[config.mk]
export PLATFORM = ihp-sg13g2
export DESIGN_NAME = mlp_seq_ctrl
export DESIGN_NICKNAME = d
export VERILOG_FILES = /design/src/rtl/mlp_seq_ctrl.sv
export SDC_FILE = /design/constraint.sdc
export NUM_CORES = 1
export LEC_CHECK = 0
export ABC_CLOCK_PERIOD_IN_PS = 10500
export BUFFER_PORTS_ARGS = -buffer_cell sg13g2_buf_2
export CORE_MARGIN = 20
export CORE_UTILIZATION = 58
export CTS_CLUSTER_DIAMETER = 80
export DETAILED_ROUTE_END_ITERATION = 6
export PLACE_DENSITY = 0.8
export SETUP_SLACK_MARGIN = 0.15
export SKIP_CTS_REPAIR_TIMING = 1
export SYNTH_ARGS = -nofsm -noshare
export SYNTH_HDL_FRONTEND = slang
export SYNTH_SLANG_ARGS = --single-unit
[constraint.sdc]
create_clock -name clk -period 10.5 [get_ports clk]
set_clock_uncertainty 0.2 [all_clocks]
set_input_delay 0.525 -clock clk [delete_from_list [all_inputs] [get_ports clk]]
set_output_delay 0.525 -clock clk [all_outputs]
set_load 0.05 [all_outputs]
[src/rtl/mlp_seq_ctrl.sv]
// Sequential controller for the 2-layer printed MLP classifier: a single shared MAC steps
// through every neuron, fetching weights/biases from an external combinational ROM.
module mlp_seq_ctrl #(
    parameter int unsigned N_IN   = 11,
    parameter int unsigned IN_W   = 4,
    parameter int unsigned N_HID  = 4,
    parameter int unsigned N_OUT  = 7,
    parameter int unsigned W_W    = 8,
    parameter int unsigned B_W    = 16,
    parameter int unsigned SUM0_W = 13,
    parameter int unsigned SUM1_W = 20,
    parameter int unsigned HID_W  = 12,
    parameter int unsigned OUT_W  = 19,
    parameter int unsigned CA_W   = 7,
    parameter int unsigned BA_W   = 4
) (
    input  logic                       clk,
    input  logic                       rst_n,
    input  logic                       in_valid,
    output logic                       in_ready,
    input  logic [N_IN*IN_W-1:0]       in_data,
    output logic [CA_W-1:0]            coef_addr,
    input  logic signed [W_W-1:0]      coef_data,
    output logic [BA_W-1:0]            bias_addr,
    input  logic signed [B_W-1:0]      bias_data,
    output logic                       out_valid,
    input  logic                       out_ready,
    output logic [2:0]                 out_class,
    output logic [N_OUT*OUT_W-1:0]     out_scores,
    output logic                       busy
);
    localparam int unsigned ACC_W = 24;
    localparam int unsigned IW    = $clog2(N_IN);
    localparam int unsigned NW    = $clog2((N_OUT > N_HID) ? N_OUT : N_HID);
    localparam int unsigned HW    = $clog2(N_HID);

    typedef enum logic [2:0] {StIdle, StBias, StMac, StWb, StDone} state_e;

    state_e                state_q, state_d;
    logic                  layer_q, layer_d;
    logic [NW-1:0]         neuron_q, neuron_d;
    logic [IW-1:0]         idx_q, idx_d;
    logic [ACC_W-1:0]      acc_q, acc_d;
    logic [N_IN*IN_W-1:0]  feat_q, feat_d;
    logic [HID_W-1:0]      hid_q [N_HID];
    logic [HID_W-1:0]      hid_d [N_HID];
    logic [OUT_W-1:0]      score_q [N_OUT];
    logic [OUT_W-1:0]      score_d [N_OUT];
    logic [OUT_W-1:0]      best_q, best_d;
    logic [2:0]            class_q, class_d;

    logic                  last_idx, last_neuron;
    logic [IN_W-1:0]       feat_op;
    logic [HID_W-1:0]      operand;
    logic [ACC_W-1:0]      product;
    logic [SUM0_W-1:0]     sum0;
    logic [SUM1_W-1:0]     sum1;
    logic [HID_W-1:0]      hid_act;
    logic [OUT_W-1:0]      score_act;

    always_comb begin
        last_idx    = layer_q ? (idx_q == IW'(N_HID - 1)) : (idx_q == IW'(N_IN - 1));
        last_neuron = layer_q ? (neuron_q == NW'(N_OUT - 1)) : (neuron_q == NW'(N_HID - 1));
        feat_op     = feat_q[IN_W*int'(idx_q) +: IN_W];
        operand     = layer_q ? hid_q[idx_q[HW-1:0]] : HID_W'(feat_op);
        // Operand is non-negative; the low ACC_W bits of the product are exact two's complement.
        product     = ACC_W'(operand) * {{(ACC_W-W_W){coef_data[W_W-1]}}, coef_data};
        sum0        = acc_q[SUM0_W-1:0];
        sum1        = acc_q[SUM1_W-1:0];
        hid_act     = sum0[SUM0_W-1] ? '0 : sum0[HID_W-1:0];
        score_act   = sum1[SUM1_W-1] ? '0 : sum1[OUT_W-1:0];
    end

    always_comb begin
        state_d   = state_q;
        layer_d   = layer_q;
        neuron_d  = neuron_q;
        idx_d     = idx_q;
        acc_d     = acc_q;
        feat_d    = feat_q;
        hid_d     = hid_q;
        score_d   = score_q;
        best_d    = best_q;
        class_d   = class_q;
        coef_addr = '0;
        bias_addr = '0;
        unique case (state_q)
            StIdle: begin
                if (in_valid) begin
                    feat_d   = in_data;
                    layer_d  = 1'b0;
                    neuron_d = '0;
                    state_d  = StBias;
                end
            end
            StBias: begin
                bias_addr = layer_q ? BA_W'(N_HID) + BA_W'(neuron_q) : BA_W'(neuron_q);
                acc_d     = {{(ACC_W-B_W){bias_data[B_W-1]}}, bias_data};
                idx_d     = '0;
                state_d   = StMac;
            end
            StMac: begin
                coef_addr = layer_q
                    ? CA_W'(N_HID*N_IN) + CA_W'(neuron_q)*CA_W'(N_HID) + CA_W'(idx_q)
                    : CA_W'(neuron_q)*CA_W'(N_IN) + CA_W'(idx_q);
                acc_d = acc_q + product;
                if (last_idx) begin
                    state_d = StWb;
                end else begin
                    idx_d = idx_q + IW'(1);
                end
            end
            StWb: begin
                if (!layer_q) begin
                    hid_d[neuron_q[HW-1:0]] = hid_act;
                end else begin
                    score_d[neuron_q] = score_act;
                    // >= makes ties resolve to the highest index
                    if (neuron_q == '0 || score_act >= best_q) begin
                        best_d  = score_act;
                        class_d = 3'(neuron_q);
                    end
                end
                if (last_neuron) begin
                    neuron_d = '0;
                    layer_d  = 1'b1;
                    state_d  = layer_q ? StDone : StBias;
                end else begin
                    neuron_d = neuron_q + NW'(1);
                    state_d  = StBias;
                end
            end
            StDone: begin
                if (out_ready) begin
                    state_d = StIdle;
                end
            end
            default: state_d = StIdle;
        endcase
    end

    always_ff @(posedge clk or negedge rst_n) begin
        if (!rst_n) begin
            state_q  <= StIdle;
            layer_q  <= 1'b0;
            neuron_q <= '0;
            idx_q    <= '0;
            acc_q    <= '0;
            feat_q   <= '0;
            hid_q    <= '{default: '0};
            score_q  <= '{default: '0};
            best_q   <= '0;
            class_q  <= '0;
        end else begin
            state_q  <= state_d;
            layer_q  <= layer_d;
            neuron_q <= neuron_d;
            idx_q    <= idx_d;
            acc_q    <= acc_d;
            feat_q   <= feat_d;
            hid_q    <= hid_d;
            score_q  <= score_d;
            best_q   <= best_d;
            class_q  <= class_d;
        end
    end

    // Results are exposed only in DONE so no partial result is ever visible.
    always_comb begin
        in_ready   = (state_q == StIdle);
        out_valid  = (state_q == StDone);
        busy       = (state_q != StIdle) && (state_q != StDone);
        out_class  = out_valid ? class_q : '0;
        out_scores = '0;
        for (int k = 0; k < N_OUT; k++) begin
            if (out_valid) begin
                out_scores[(N_OUT-1-k)*OUT_W +: OUT_W] = score_q[k];
            end
        end
    end

endmodule

# == Yosys cells after proc, flatten, opt, wreduce, memory -nomap -nowiden ==
# Index checks and enable logic that the tools add are counted.
# word_totals
input_bits,72
output_inout_bits,150
reg_bits,282
wordCells,111
# op_classes
bitwise,4
n_mul,2
shift,1
magnitude_cmp,6
muxes,41
addsub,7
reduce_logical,17
eq_ne,14
# ops
operator,count
2-to-1 mux 19 bit,9
bitwise mux 133 bit,1
2-to-1 mux 12 bit,5
demux 19 bit (select 3 bit),1
bitwise mux 48 bit,1
one-hot mux 24 bit (2 select lines),1
indexed part select 44 x 7 -> 4 bit,1
adder 24 bit,1
binary-select mux 12 bit (select 2 bit),1
demux 12 bit (select 2 bit),1
2-to-1 mux 3 bit,8
multiplier 13 x 8 -> 21 bit,1
greater-or-equal comparator 19 bit,1
one-hot mux 3 bit (5 select lines),1
adder 7 x 4 -> 7 bit,2
2-to-1 mux 7 bit,2
2-to-1 mux 4 bit,3
AND reduction 2 bit,5
== test 3 x 2 -> 1 bit (second input constant),3
AND reduction 3 bit,3
inequality test 2 bit (second input constant),4
one-hot mux 4 bit (2 select lines),1
adder 6 x 5 -> 7 bit (first input constant),1
multiplier 3 x 4 -> 7 bit (second input constant),1
other kinds (24),34

# == Logic depth before layout (Yosys ltp) ==
# Gate-level depths: netlist of run 1.
# logic_depth
ltp_word,8
ltp_mapped,37
depth_no_buf,27

# == Least setup slack after synthesis of run 1 ==
# No wires, ideal clock.
# synth_path
path_type,register to register
start,register idx_q[0]
end,register acc_q[18]
setup_slack_ns,5.900
path_buffers,8
setup_time_ns,0.133
t_arrival_ns,4.268
synth_period_minus_slack_ns,4.600
required_time_ns,10.167
path_stages_with_launch,36
path_cell_list,dfrbpq_1 > buf_16 > buf_16 > mux2_1 > nor2_1 > or4_1 > buf_4 > buf_8 > a21oi_2 > o21ai_1 > a221oi_1 > nor2_2 > xnor2_1 > mux2_1 > or4_1 > buf_2 > o21ai_1 > a21oi_2 > buf_8 > xnor2_1 > a22oi_1 > a21o_1 > buf_4 > a221oi_1 > nand4_1 > a21o_1 > a21o_1 > a21o_1 > buf_4 > o21ai_1 > and4_2 > a21oi_2 > o21ai_1 > xor2_1 > or3_1 > nand4_1
# synth_between
elab_chain_len,8
word_cells_on_any_way,9
classes_between,1 x add/sub; 1 x mul; 1 x shift; 5 x mux; 1 x bitwise
# synth_lines
item,line_no,rtl
start: declaration,42,"logic [IW-1:0] idx_q, idx_d;"
start signal: assignment,158,idx_q <= idx_d;
branches (longest 4 deep; another with indexed part select 44 x 7 -> 4 bit),--,
2-to-1 mux 12 bit *,65,operand = layer_q ? hid_q[idx_q[HW-1:0]] : HID_W'(feat_op);
multiplier 13 x 8 -> 21 bit *,67,"product = ACC_W'(operand) * {{(ACC_W-W_W){coef_data[W_W-1]}}, coef_data};"
adder 24 bit *,106,acc_d = acc_q + product;
one-hot mux 24 bit (2 select lines) *,87,unique case (state_q)
end signal: assignment,148,acc_q <= '0;
end signal: assignment,159,acc_q <= acc_d;
end: declaration,43,"logic [ACC_W-1:0] acc_q, acc_d;"
# Every way passes the cells marked *. The select of a mux whose other input is x is not followed.
# A chain may end at the register's enable or synchronous reset.

# == Worst setup path after layout of run 1 ==
# Ends and elaborated chain as after synthesis.

==> flow_metrics.env, run 1 <==
export IMPL_cp_arrival_ps=6220
export IMPL_dp_hpwl_um=61200
export IMPL_routedWlPerCell_um=30.7
export IMPL_grt_first_pass_wirelength_um=117000
export IMPL_dr_wl_metal4_um=4330
export IMPL_timing_worst_setup_path_type="flop to flop"
export IMPL_grt_pass1_vias=16800
export IMPL_synthTopCellsByCount="dfrbpq_1, nand2_1, o21ai_1"
export IMPL_max_slew_margin_pct=62.9
export IMPL_period_share_pct=59.6
export IMPL_htreeDepth=3
export IMPL_regToRegSetupSlack_ps=4240
export IMPL_portBuffers=221
export IMPL_final_hold_viol_count=0
export IMPL_max_clock_path_buffers=3
export IMPL_start_util_pct=59.6
export IMPL_wl_metal2_um=37900
export IMPL_start_kind="flop"
export IMPL_dieArea_um2=80800
export IMPL_antenna_found_initial=0
export IMPL_fin_tns_setup_ps=0
export IMPL_yosysTopAreaCell="dfrbpq_1"
export IMPL_first_pass_iters=5
export IMPL_clk_pin_slew_ps=30
export IMPL_syn_nets=2363
export IMPL_cts_buffers=44
export IMPL_rsz0062_at_grt="no"
export IMPL_ys_types=40
export IMPL_ir_worst_vdd_mv=8.94
export IMPL_max_cap_viol_count=0
export IMPL_grt_overflow=0
export IMPL_reg2reg_depth=32
export IMPL_nets=2586
export IMPL_syn_area_um2=34600
export IMPL_drtIter0Drc=1152
export IMPL_slew_viol_final=0
export IMPL_fmax_mhz=160
export IMPL_syn_to_final_growth_pct=9.04
export IMPL_ys_ff_latch=278
export IMPL_crit_slowest_cell="buf_1"
export IMPL_synth_seq_area_share_pct=39.4
export IMPL_num_io_pins=222
export IMPL_totalPowerFinal_mw=6.46
export IMPL_place_ws_ps=4410
export IMPL_metal3_length_um=34900
export IMPL_die_w_um=284
export IMPL_cts_sinks=278
export IMPL_place_congestion=0.564
export IMPL_drc_errors=0
export IMPL_track_usage_pct=12.1
export IMPL_via_per_inst=6.88
export IMPL_leakagePower_nw=1520
export IMPL_core_um2=58100
export IMPL_yosysMostFrequentCell="dfrbpq_1"
export IMPL_power_density_nw_per_um2=171
export IMPL_setup_slack_ps=4240
export IMPL_clk_latency_ps=300
export IMPL_nWellTaps=0
export IMPL_synth_area_leaders="dfrbpq_1, mux2_1, o21ai_1, nand2_1, xnor2_1"
export IMPL_cts_root_buf="buf_8"
export IMPL_max_stage_delay_ps=350
export IMPL_wl_um=77200
export IMPL_hold_depth=2
export IMPL_cpMostUsedCell="o21ai_1"
export IMPL_diodes=0
export IMPL_status="completed"
export IMPL_endpoint="acc_q[18]$_DFFE_PN0P_"
export IMPL_fp_row_count=63
export IMPL_drtAntennaViolNets=0
export IMPL_layout_min_cycle_time_ps=6260
export IMPL_crit_required_ps=10460
export IMPL_r2r_start="idx_q[0]$_DFFE_PN0P_"
export IMPL_ys_flop_type="dfrbpq_1"
export IMPL_drive_above_1_share_pct=11.8
export IMPL_num_vias=17300
export IMPL_rr_endpoint="acc_q[18]$_DFFE_PN0P_"
export IMPL_drv_fanout=0
export IMPL_worstMarginPinSlew_ps=929
export IMPL_crit_start="idx_q[0]$_DFFE_PN0P_"
export IMPL_setup_violations_final=0
export IMPL_hp_class="flop to flop"
export IMPL_die_y_um=284
export IMPL_yosys_warnings=1
export IMPL_hold_ws_ps=81.2
export IMPL_synth_top_area_share_pct=39.4
export IMPL_fillCellCount=2857
export IMPL_worstSetupEndpointType="flop"
export IMPL_path_max_fanout=8
export IMPL_avgSynthCellArea_um2=15.1
export IMPL_cts_tree="done"
export IMPL_grt_max_degree=9
export IMPL_syn_inst=2291
==> power by group <==
part,internal (mW),switching (mW)
combinational,1.39,2.06
sequential,1.92,0.158
clock,0.615,0.314
total,3.92,2.54
==> kinds of logic after synthesis <==
family	count (synthesis)	share of synthesized area [%]
AOI/OAI and AO/OA	487	14.3
muxes	184	10.2
xor gates and xnor gates	156	6.55
DFF	278	39.4
buffers and inverters	300	7.68
and+or+nand+nor	886	21.9
==> cells in the final DEF (no fill, tap or decap), types with 12 or more instances in the layout <==
| cell type | n |
|---|---|
| nor3_1 | 44 |
| a21o_1 | 54 |
| nand2b_1 | 58 |
| or2_1 | 24 |
| and2_1 | 177 |
| mux2_1 | 172 |
| buf_1 | 194 |
| inv_1 | 62 |
| nor2b_1 | 40 |
| dfrbpq_1 | 278 |
| and3_1 | 12 |
| nor2_1 | 145 |
| o21ai_1 | 253 |
| buf_2 | 221 |
| a221oi_1 | 35 |
| a21oi_1 | 95 |
| a22oi_1 | 40 |
| buf_16 | 40 |
| nand3_1 | 49 |
| xor2_1 | 33 |
| nor4_1 | 12 |
| xnor2_1 | 123 |
| nand2_1 | 272 |
==> final cells by class <==
type | instances | area [um^2] | share of cell area (%)
Multi-Input combinational cell | 1713 | 18300 | 48.6
Sequential cell | 278 | 13600 | 36.1
Timing Repair Buffer | 415 | 3410 | 9.05
Clock buffer | 49 | 2030 | 5.37
Inverter | 62 | 337 | 0.895
Clock inverter | 1 | 7.26 | 0.0192
==> how the worst min path moves through the flow <==
| stage | from | end | slack (ps) |
|---|---|---|---|
| 6_report | score_q[104]$_DFFE_PN0P_ | score_q[104]$_DFFE_PN0P_ | 80 |
| 5_1_grt | score_q[104]$_DFFE_PN0P_ | score_q[104]$_DFFE_PN0P_ | 90 |
| 4_1_cts | score_q[104]$_DFFE_PN0P_ | score_q[104]$_DFFE_PN0P_ | 80 |
| 3_5_place_dp | score_q[116]$_DFFE_PN0P_ | score_q[116]$_DFFE_PN0P_ | 80 |
| 3_3_place_gp | score_q[88]$_DFFE_PN0P_ | score_q[88]$_DFFE_PN0P_ | 70 |
| 2_1_floorplan | score_q[0]$_DFFE_PN0P_ | score_q[0]$_DFFE_PN0P_ | 60 |
==> registers in the layout, indices dropped and copies added, names as in the netlist <==
name      flops
acc_q        20
best_q       19
class_q       3
feat_q       44
hid_q        48
idx_q         4
layer_q       1
neuron_q      3
score_q     133
state_q       3
==> metrics by stage <==
stage | std cells | utilization (%) | cell area (um^2)
2_1_floorplan | 2291 | - | 34600
3_3_place_gp | 2468 | 61.5 | 35700
3_5_place_dp | 2468 | 61.5 | 35700
4_1_cts | 2518 | 65.0 | 37700
5_1_grt | 2518 | 65.0 | 37700
6_report | 2518 | 65.0 | 37700
==> critical path, delay by kind of cell, from the launching register on <==
family                 cells  cell delay [ps]
multiplexers               2              460
buffers and inverters      5             1170
flip-flops                 1              230
AO/OA/AOI/OAI             14             2320
XOR/XNOR                   3              540
AND/OR/NAND/NOR            8             1190
==> routing by layer <==
| layer | share of wire, % | global-route usage [%] | vias to the layer above |
|---|---|---|---|
| Metal5 | 0.057 | 0 | - |
| Metal4 | 5.6 | 0.294 | 8 |
| Metal3 | 45 | 19.4 | 697 |
| Metal2 | 49 | 29.7 | 8246 |
| Metal1 | - | - | 8381 |
Power figures use the tool's default switching activity.
==> inputs of run 2 (changes only) <==
--- a/config.mk
+++ b/config.mk
@@ -5,10 +5,10 @@
 export SDC_FILE = /design/constraint.sdc
 export NUM_CORES = 1
 export LEC_CHECK = 0
-export ABC_CLOCK_PERIOD_IN_PS = 10500
+export ABC_CLOCK_PERIOD_IN_PS = 5600
 export BUFFER_PORTS_ARGS = -buffer_cell sg13g2_buf_2
 export CORE_MARGIN = 20
-export CORE_UTILIZATION = 58
+export CORE_UTILIZATION = 55
 export CTS_CLUSTER_DIAMETER = 80
 export DETAILED_ROUTE_END_ITERATION = 6
 export PLACE_DENSITY = 0.8
==> constraint.sdc (replaced) <==
create_clock -name clk -period 5.6 [get_ports clk]
set_clock_uncertainty 0.2 [all_clocks]
set_input_delay 0.28 -clock clk [delete_from_list [all_inputs] [get_ports clk]]
set_output_delay 0.28 -clock clk [all_outputs]
set_load 0.05 [all_outputs]
==> run 2 against run 1 <==
Register-to-register slack worse by 3800 ps. Critical path depth up 1. Combinational power is 100% higher. Hold slack worse by 69 ps. Utilization down 1.3 points. Sequential share of layout area down 1.4 points. Power rose by 96%. Final cell count increased by 4.6%.
==> flow_metrics.env, run 2 (synthesized netlist as in run 1, its figures left out) <==
export IMPL_hold_ws_ps=11.8
export IMPL_fp_row_count=65
export IMPL_mostFrequentLayoutCells="dfrbpq_1, nand2_1, o21ai_1, buf_2, buf_1"
export IMPL_dp_cells=2477
export IMPL_totalPowerFinal_mw=12.7
export IMPL_crit_required_ps=5560
export IMPL_max_clock_path_buffers=3
export IMPL_start_kind="flop"
export IMPL_via_per_inst=6.84
export IMPL_start_util_pct=56.2
export IMPL_period_share_pct=92.7
export IMPL_regToRegSetupSlack_ps=410
export IMPL_path_max_fanout=8
export IMPL_hp_class="input port to flop"
export IMPL_clk_latency_ps=300
export IMPL_layout_min_cycle_time_ps=5190
export IMPL_hold_path_startpoint="bias_data[15]"
export IMPL_fmax_mhz=193
export IMPL_drc_errors=0
export IMPL_crit_slowest_cell="or4_1"
export IMPL_leakagePower_nw=1690
export IMPL_reg_largest_list="score_q x133, hid_q x48, feat_q x44"
export IMPL_drtIter0Drc=1214
export IMPL_track_usage_pct=11.6
export IMPL_crit_start="idx_q[0]$_DFFE_PN0P_"
export IMPL_drv_fanout=0
export IMPL_grt_max_degree=9
export IMPL_power_density_nw_per_um2=323
export IMPL_wl_um=80900
export IMPL_die_y_um=291
export IMPL_slew_viol_final=0
export IMPL_num_io_pins=222
export IMPL_die_w_um=291
export IMPL_syn_to_final_growth_pct=13.4
export IMPL_core_um2=61600
export IMPL_cpMostUsedCell="o21ai_1"
export IMPL_fillCellCount=2975
export IMPL_timing_worst_setup_path_type="flop to flop"
export IMPL_num_vias=18000
export IMPL_fin_tns_setup_ps=0
export IMPL_max_cap_viol_count=0
export IMPL_layout_commonest_cell="dfrbpq_1"
export IMPL_setup_violations_final=0
export IMPL_cts_root_buf="buf_8"
export IMPL_portBuffers=221
export IMPL_final_cells=2633
export IMPL_drtAntennaViolNets=0
export IMPL_cp_arrival_ps=5150
export IMPL_drive_above_1_share_pct=13.0
export IMPL_diodes=0
export IMPL_status="completed"
export IMPL_worstSetupEndpointType="flop"
export IMPL_max_stage_delay_ps=320
export IMPL_dp_hpwl_um=62500
export IMPL_routedWlPerCell_um=30.7
export IMPL_grt_overflow=0
export IMPL_cts_sinks=278
export IMPL_rsz0062_at_grt="no"
export IMPL_nets=2700
export IMPL_worstMarginPinSlew_ps=977
export IMPL_r2r_start="idx_q[0]$_DFFE_PN0P_"
export IMPL_grt_first_pass_wirelength_um=118000
export IMPL_largest_reg_flops=133
export IMPL_cts_buffers=45
export IMPL_max_slew_margin_pct=61.0
export IMPL_place_congestion=0.557
export IMPL_largest_register="score_q"
export IMPL_final_hold_viol_count=0
export IMPL_antenna_found_initial=0
export IMPL_first_pass_iters=5
export IMPL_dieArea_um2=84600
export IMPL_grt_pass1_vias=16500
export IMPL_cts_tree="done"
export IMPL_nWellTaps=0
export IMPL_ir_worst_vdd_mv=9.16
export IMPL_htreeDepth=3
export IMPL_clk_pin_slew_ps=30
-- run 2: cell count changes in the layout (fill, tap and decap cells not counted), moves of 3 or more --
cell / before / now
buf_2: 221 / 243
dlygate4sd3_1: 0 / 50
buf_1: 194 / 229
buf_8: 9 / 14
buf_4: 0 / 3
-- run 2: per-stage QoR --
| step | cell area [um^2] | utilization (%) | setup WS [ps] |
|---|---|---|---|
| finish | 39200 | 63.7 | 407 |
| global route | 39200 | 63.7 | 69.1 |
| CTS | 37900 | 61.5 | 0.180 |
| detailed placement | 35800 | 58.1 | 7.88 |
| global placement | 35800 | 58.1 | 287 |
| floorplan | 34600 | - | 1000 |
-- run 2: path summary, 6_finish.rpt --
| kind | to | cells past startpoint |
|---|---|---|
| max reg2reg | acc_q[18]$_DFFE_PN0P_ | 33 |
| min | acc_q[19]$_DFFE_PN0P_ | 3 |
| max in group asynchronous | score_q[33]$_DFFE_PN0P_ | 8 |
| min in group asynchronous | feat_q[26]$_DFFE_PN0P_ | 2 |
| min reg2reg | score_q[84]$_DFFE_PN0P_ | 2 |
| max | acc_q[18]$_DFFE_PN0P_ | 33 |
-- run 2: worst max-delay path, delay by kind of cell (launching register included) --
kind | cells | cell delay [ps]
compound gates | 15 | 1990
xor+xnor | 2 | 230
buf+inv | 6 | 760
flops | 1 | 240
mux | 2 | 280
simple gates | 8 | 1370
-- run 2: power breakdown --
part           switching (mW)  internal, mW
combinational            4.03          2.94
clock                   0.587          1.18
sequential              0.324          3.60
-- run 2: layout make-up --
class                   instances  area [um^2]  area share (%)
clock buffers                  51         2070            5.29
clock inverters                 1         10.9          0.0278
inverters                      62          337           0.861
repair buffers                528         4800            12.2
flip-flops and latches        278        13600            34.7
multi-input cells            1713        18400            46.9
-- run 2: metal layers --
layer | routed length (um) | part of all wire, % | track usage, % | vias up
Metal1 | - | - | - | 8618
Metal2 | 40200 | 50 | 28.9 | 8484
Metal5 | 62 | 0.077 | 0 | -
Metal4 | 6120 | 7.6 | 0.659 | 12
Metal3 | 34600 | 43 | 18.1 | 904
==> inputs of run 3 (changes only) <==
--- a/config.mk
+++ b/config.mk
@@ -5,10 +5,10 @@
 export SDC_FILE = /design/constraint.sdc
 export NUM_CORES = 1
 export LEC_CHECK = 0
-export ABC_CLOCK_PERIOD_IN_PS = 5600
+export ABC_CLOCK_PERIOD_IN_PS = 5100
 export BUFFER_PORTS_ARGS = -buffer_cell sg13g2_buf_2
 export CORE_MARGIN = 20
-export CORE_UTILIZATION = 55
+export CORE_UTILIZATION = 58
 export CTS_CLUSTER_DIAMETER = 80
 export DETAILED_ROUTE_END_ITERATION = 6
 export PLACE_DENSITY = 0.8
==> constraint.sdc (replaced) <==
create_clock -name clk -period 5.1 [get_ports clk]
set_clock_uncertainty 0.2 [all_clocks]
set_input_delay 0.255 -clock clk [delete_from_list [all_inputs] [get_ports clk]]
set_output_delay 0.255 -clock clk [all_outputs]
set_load 0.05 [all_outputs]
==> run 3 against run 2 <==
The run now ends with negative setup slack unresolved. Critical path depth up 14. Die area fell by 4.5%. Sequential cell count unchanged. Critical path type unchanged. Sequential share of layout area fell by 1.2 points. Register-to-register slack got worse by 500 ps. Cell area increased by 3.6%. Maximum frequency about the same. Utilization increased by 6.3 points. First-iteration DRC count increased by 14%. Wire length up 6.2%. Highest routed layer unchanged.
==> flow_metrics.env, run 3 (synthesized netlist as in run 1, its figures left out) <==
export IMPL_cts_tree="done"
export IMPL_drtAntennaViolNets=0
export IMPL_worstSetupEndpointType="flop"
export IMPL_via_per_inst=6.74
export IMPL_layout_min_cycle_time_ps=5190
export IMPL_num_vias=18700
export IMPL_hp_class="input port to asynchronous set/reset pin"
export IMPL_nWellTaps=0
export IMPL_path_buf_inv=32
export IMPL_num_io_pins=222
export IMPL_hold_ws_ps=21.1
export IMPL_start_kind="flop"
export IMPL_grt_first_pass_wirelength_um=118000
export IMPL_timing_worst_setup_path_type="flop to flop"
export IMPL_max_stage_delay_ps=230
export IMPL_antenna_found_initial=0
export IMPL_drv_fanout=0
export IMPL_fmax_mhz=193
export IMPL_drc_errors=0
export IMPL_crit_required_ps=5070
export IMPL_mostFrequentLayoutCells="buf_1, dfrbpq_1, nand2_1, buf_2, o21ai_1"
export IMPL_period_share_pct=102
export IMPL_rsz0062_at_grt="yes"
export IMPL_place_ws_ps=-64.2
export IMPL_setup_slack_ps=-88.9
export IMPL_start_util_pct=59.6
export IMPL_max_clock_path_buffers=3
export IMPL_place_congestion=0.571
export IMPL_design_area_um2=40600
export IMPL_worst_path_dominant_cell_family="buffers and inverters"
export IMPL_die_w_um=284
export IMPL_largest_reg_flops=133
export IMPL_dpl_cell_area_um2=36100
export IMPL_r2r_start="idx_q[0]$_DFFE_PN0P_"
export IMPL_crit_slowest_cell="dfrbpq_2"
export IMPL_cts_sinks=278
export IMPL_drtIter0Drc=1390
export IMPL_syn_to_final_growth_pct=17.5
export IMPL_max_slew_margin_pct=57.4
export IMPL_path_max_fanout=5
export IMPL_fp_row_count=63
export IMPL_status="finished, violations left"
export IMPL_slew_viol_final=0
export IMPL_dp_hpwl_um=62400
export IMPL_setup_violations_final=3
export IMPL_die_y_um=284
export IMPL_drive_above_1_share_pct=14.6
export IMPL_final_hold_viol_count=0
export IMPL_cpMostUsedCell="buf_1"
export IMPL_htreeDepth=3
export IMPL_cts_buffers=44
export IMPL_rr_endpoint="acc_q[6]$_DFFE_PN0P_"
export IMPL_dp_cells=2517
export IMPL_diodes=0
export IMPL_max_cap_viol_count=0
export IMPL_layout_commonest_cell="buf_1"
export IMPL_violations="negative setup slack"
export IMPL_grt_overflow=0
export IMPL_dieArea_um2=80800
export IMPL_largest_register="score_q"
export IMPL_first_pass_iters=5
export IMPL_core_um2=58100
export IMPL_clk_pin_slew_ps=30
export IMPL_grt_max_degree=9
export IMPL_clk_latency_ps=300
export IMPL_wl_um=86000
export IMPL_reg2reg_depth=47
export IMPL_reg_largest_list="score_q x133, hid_q x48, feat_q x44"
export IMPL_portBuffers=221
export IMPL_regToRegSetupSlack_ps=-90
export IMPL_cts_root_buf="buf_8"
export IMPL_track_usage_pct=12.3
export IMPL_routedWlPerCell_um=31.0
export IMPL_nets=2841
export IMPL_final_cells=2773
export IMPL_worstMarginPinSlew_ps=1070
export IMPL_cp_arrival_ps=5150
export IMPL_grt_pass1_vias=16800
==> run 3: cell types whose count changed in the layout (fill, tap and decap cells not counted), sizes merged <==
cell	delta
buf	+130
dlygate4sd3	+10
==> run 3: final cells by class <==
type | instances | area (um^2)
Clock buffer | 49 | 2030
Clock inverter | 1 | 7.26
Fill cell | 2541 | 17400
Inverter | 62 | 337
Multi-Input combinational cell | 1713 | 18500
Sequential cell | 278 | 13600
Timing Repair Buffer | 670 | 6120
==> run 3: worst max-delay path by stage <==
stage	depth (start not counted)	to	start	slack, ps
after floorplan	35	acc_q[18]$_DFFE_PN0P_	idx_q[0]$_DFFE_PN0P_	500
after CTS	31	acc_q[18]$_DFFE_PN0P_	idx_q[0]$_DFFE_PN0P_	-110
after global routing	46	acc_q[6]$_DFFE_PN0P_	idx_q[0]$_DFFE_PN0P_	-320
after detailed placement	31	acc_q[18]$_DFFE_PN0P_	idx_q[0]$_DFFE_PN0P_	-60
final	47	acc_q[6]$_DFFE_PN0P_	idx_q[0]$_DFFE_PN0P_	-90
after global placement	31	acc_q[18]$_DFFE_PN0P_	idx_q[0]$_DFFE_PN0P_	90
==> run 3: per-stage QoR <==
step                TNS, ps  util [%]
finish                 -104      70.0
global route           -910      70.0
CTS                    -161      65.7
detailed placement    -97.8      62.2
global placement          0      62.2
floorplan                 0         -
==> run 3: metal layers <==
layer   GRT usage (%)  part of all wire (%)  wire, um  vias to the layer above
Metal5              0                 0.084        72                        -
Metal4          0.593                   7.4      6390                       17
Metal3           19.6                    43     36600                      909
Metal2           30.2                    50     42900                     8883
Metal1              -                     -         -                     8890
Power of run 3 is left out: the tool's default activity adds up to more than one toggle a clock period on the data nets, which glitch-free logic cannot reach.
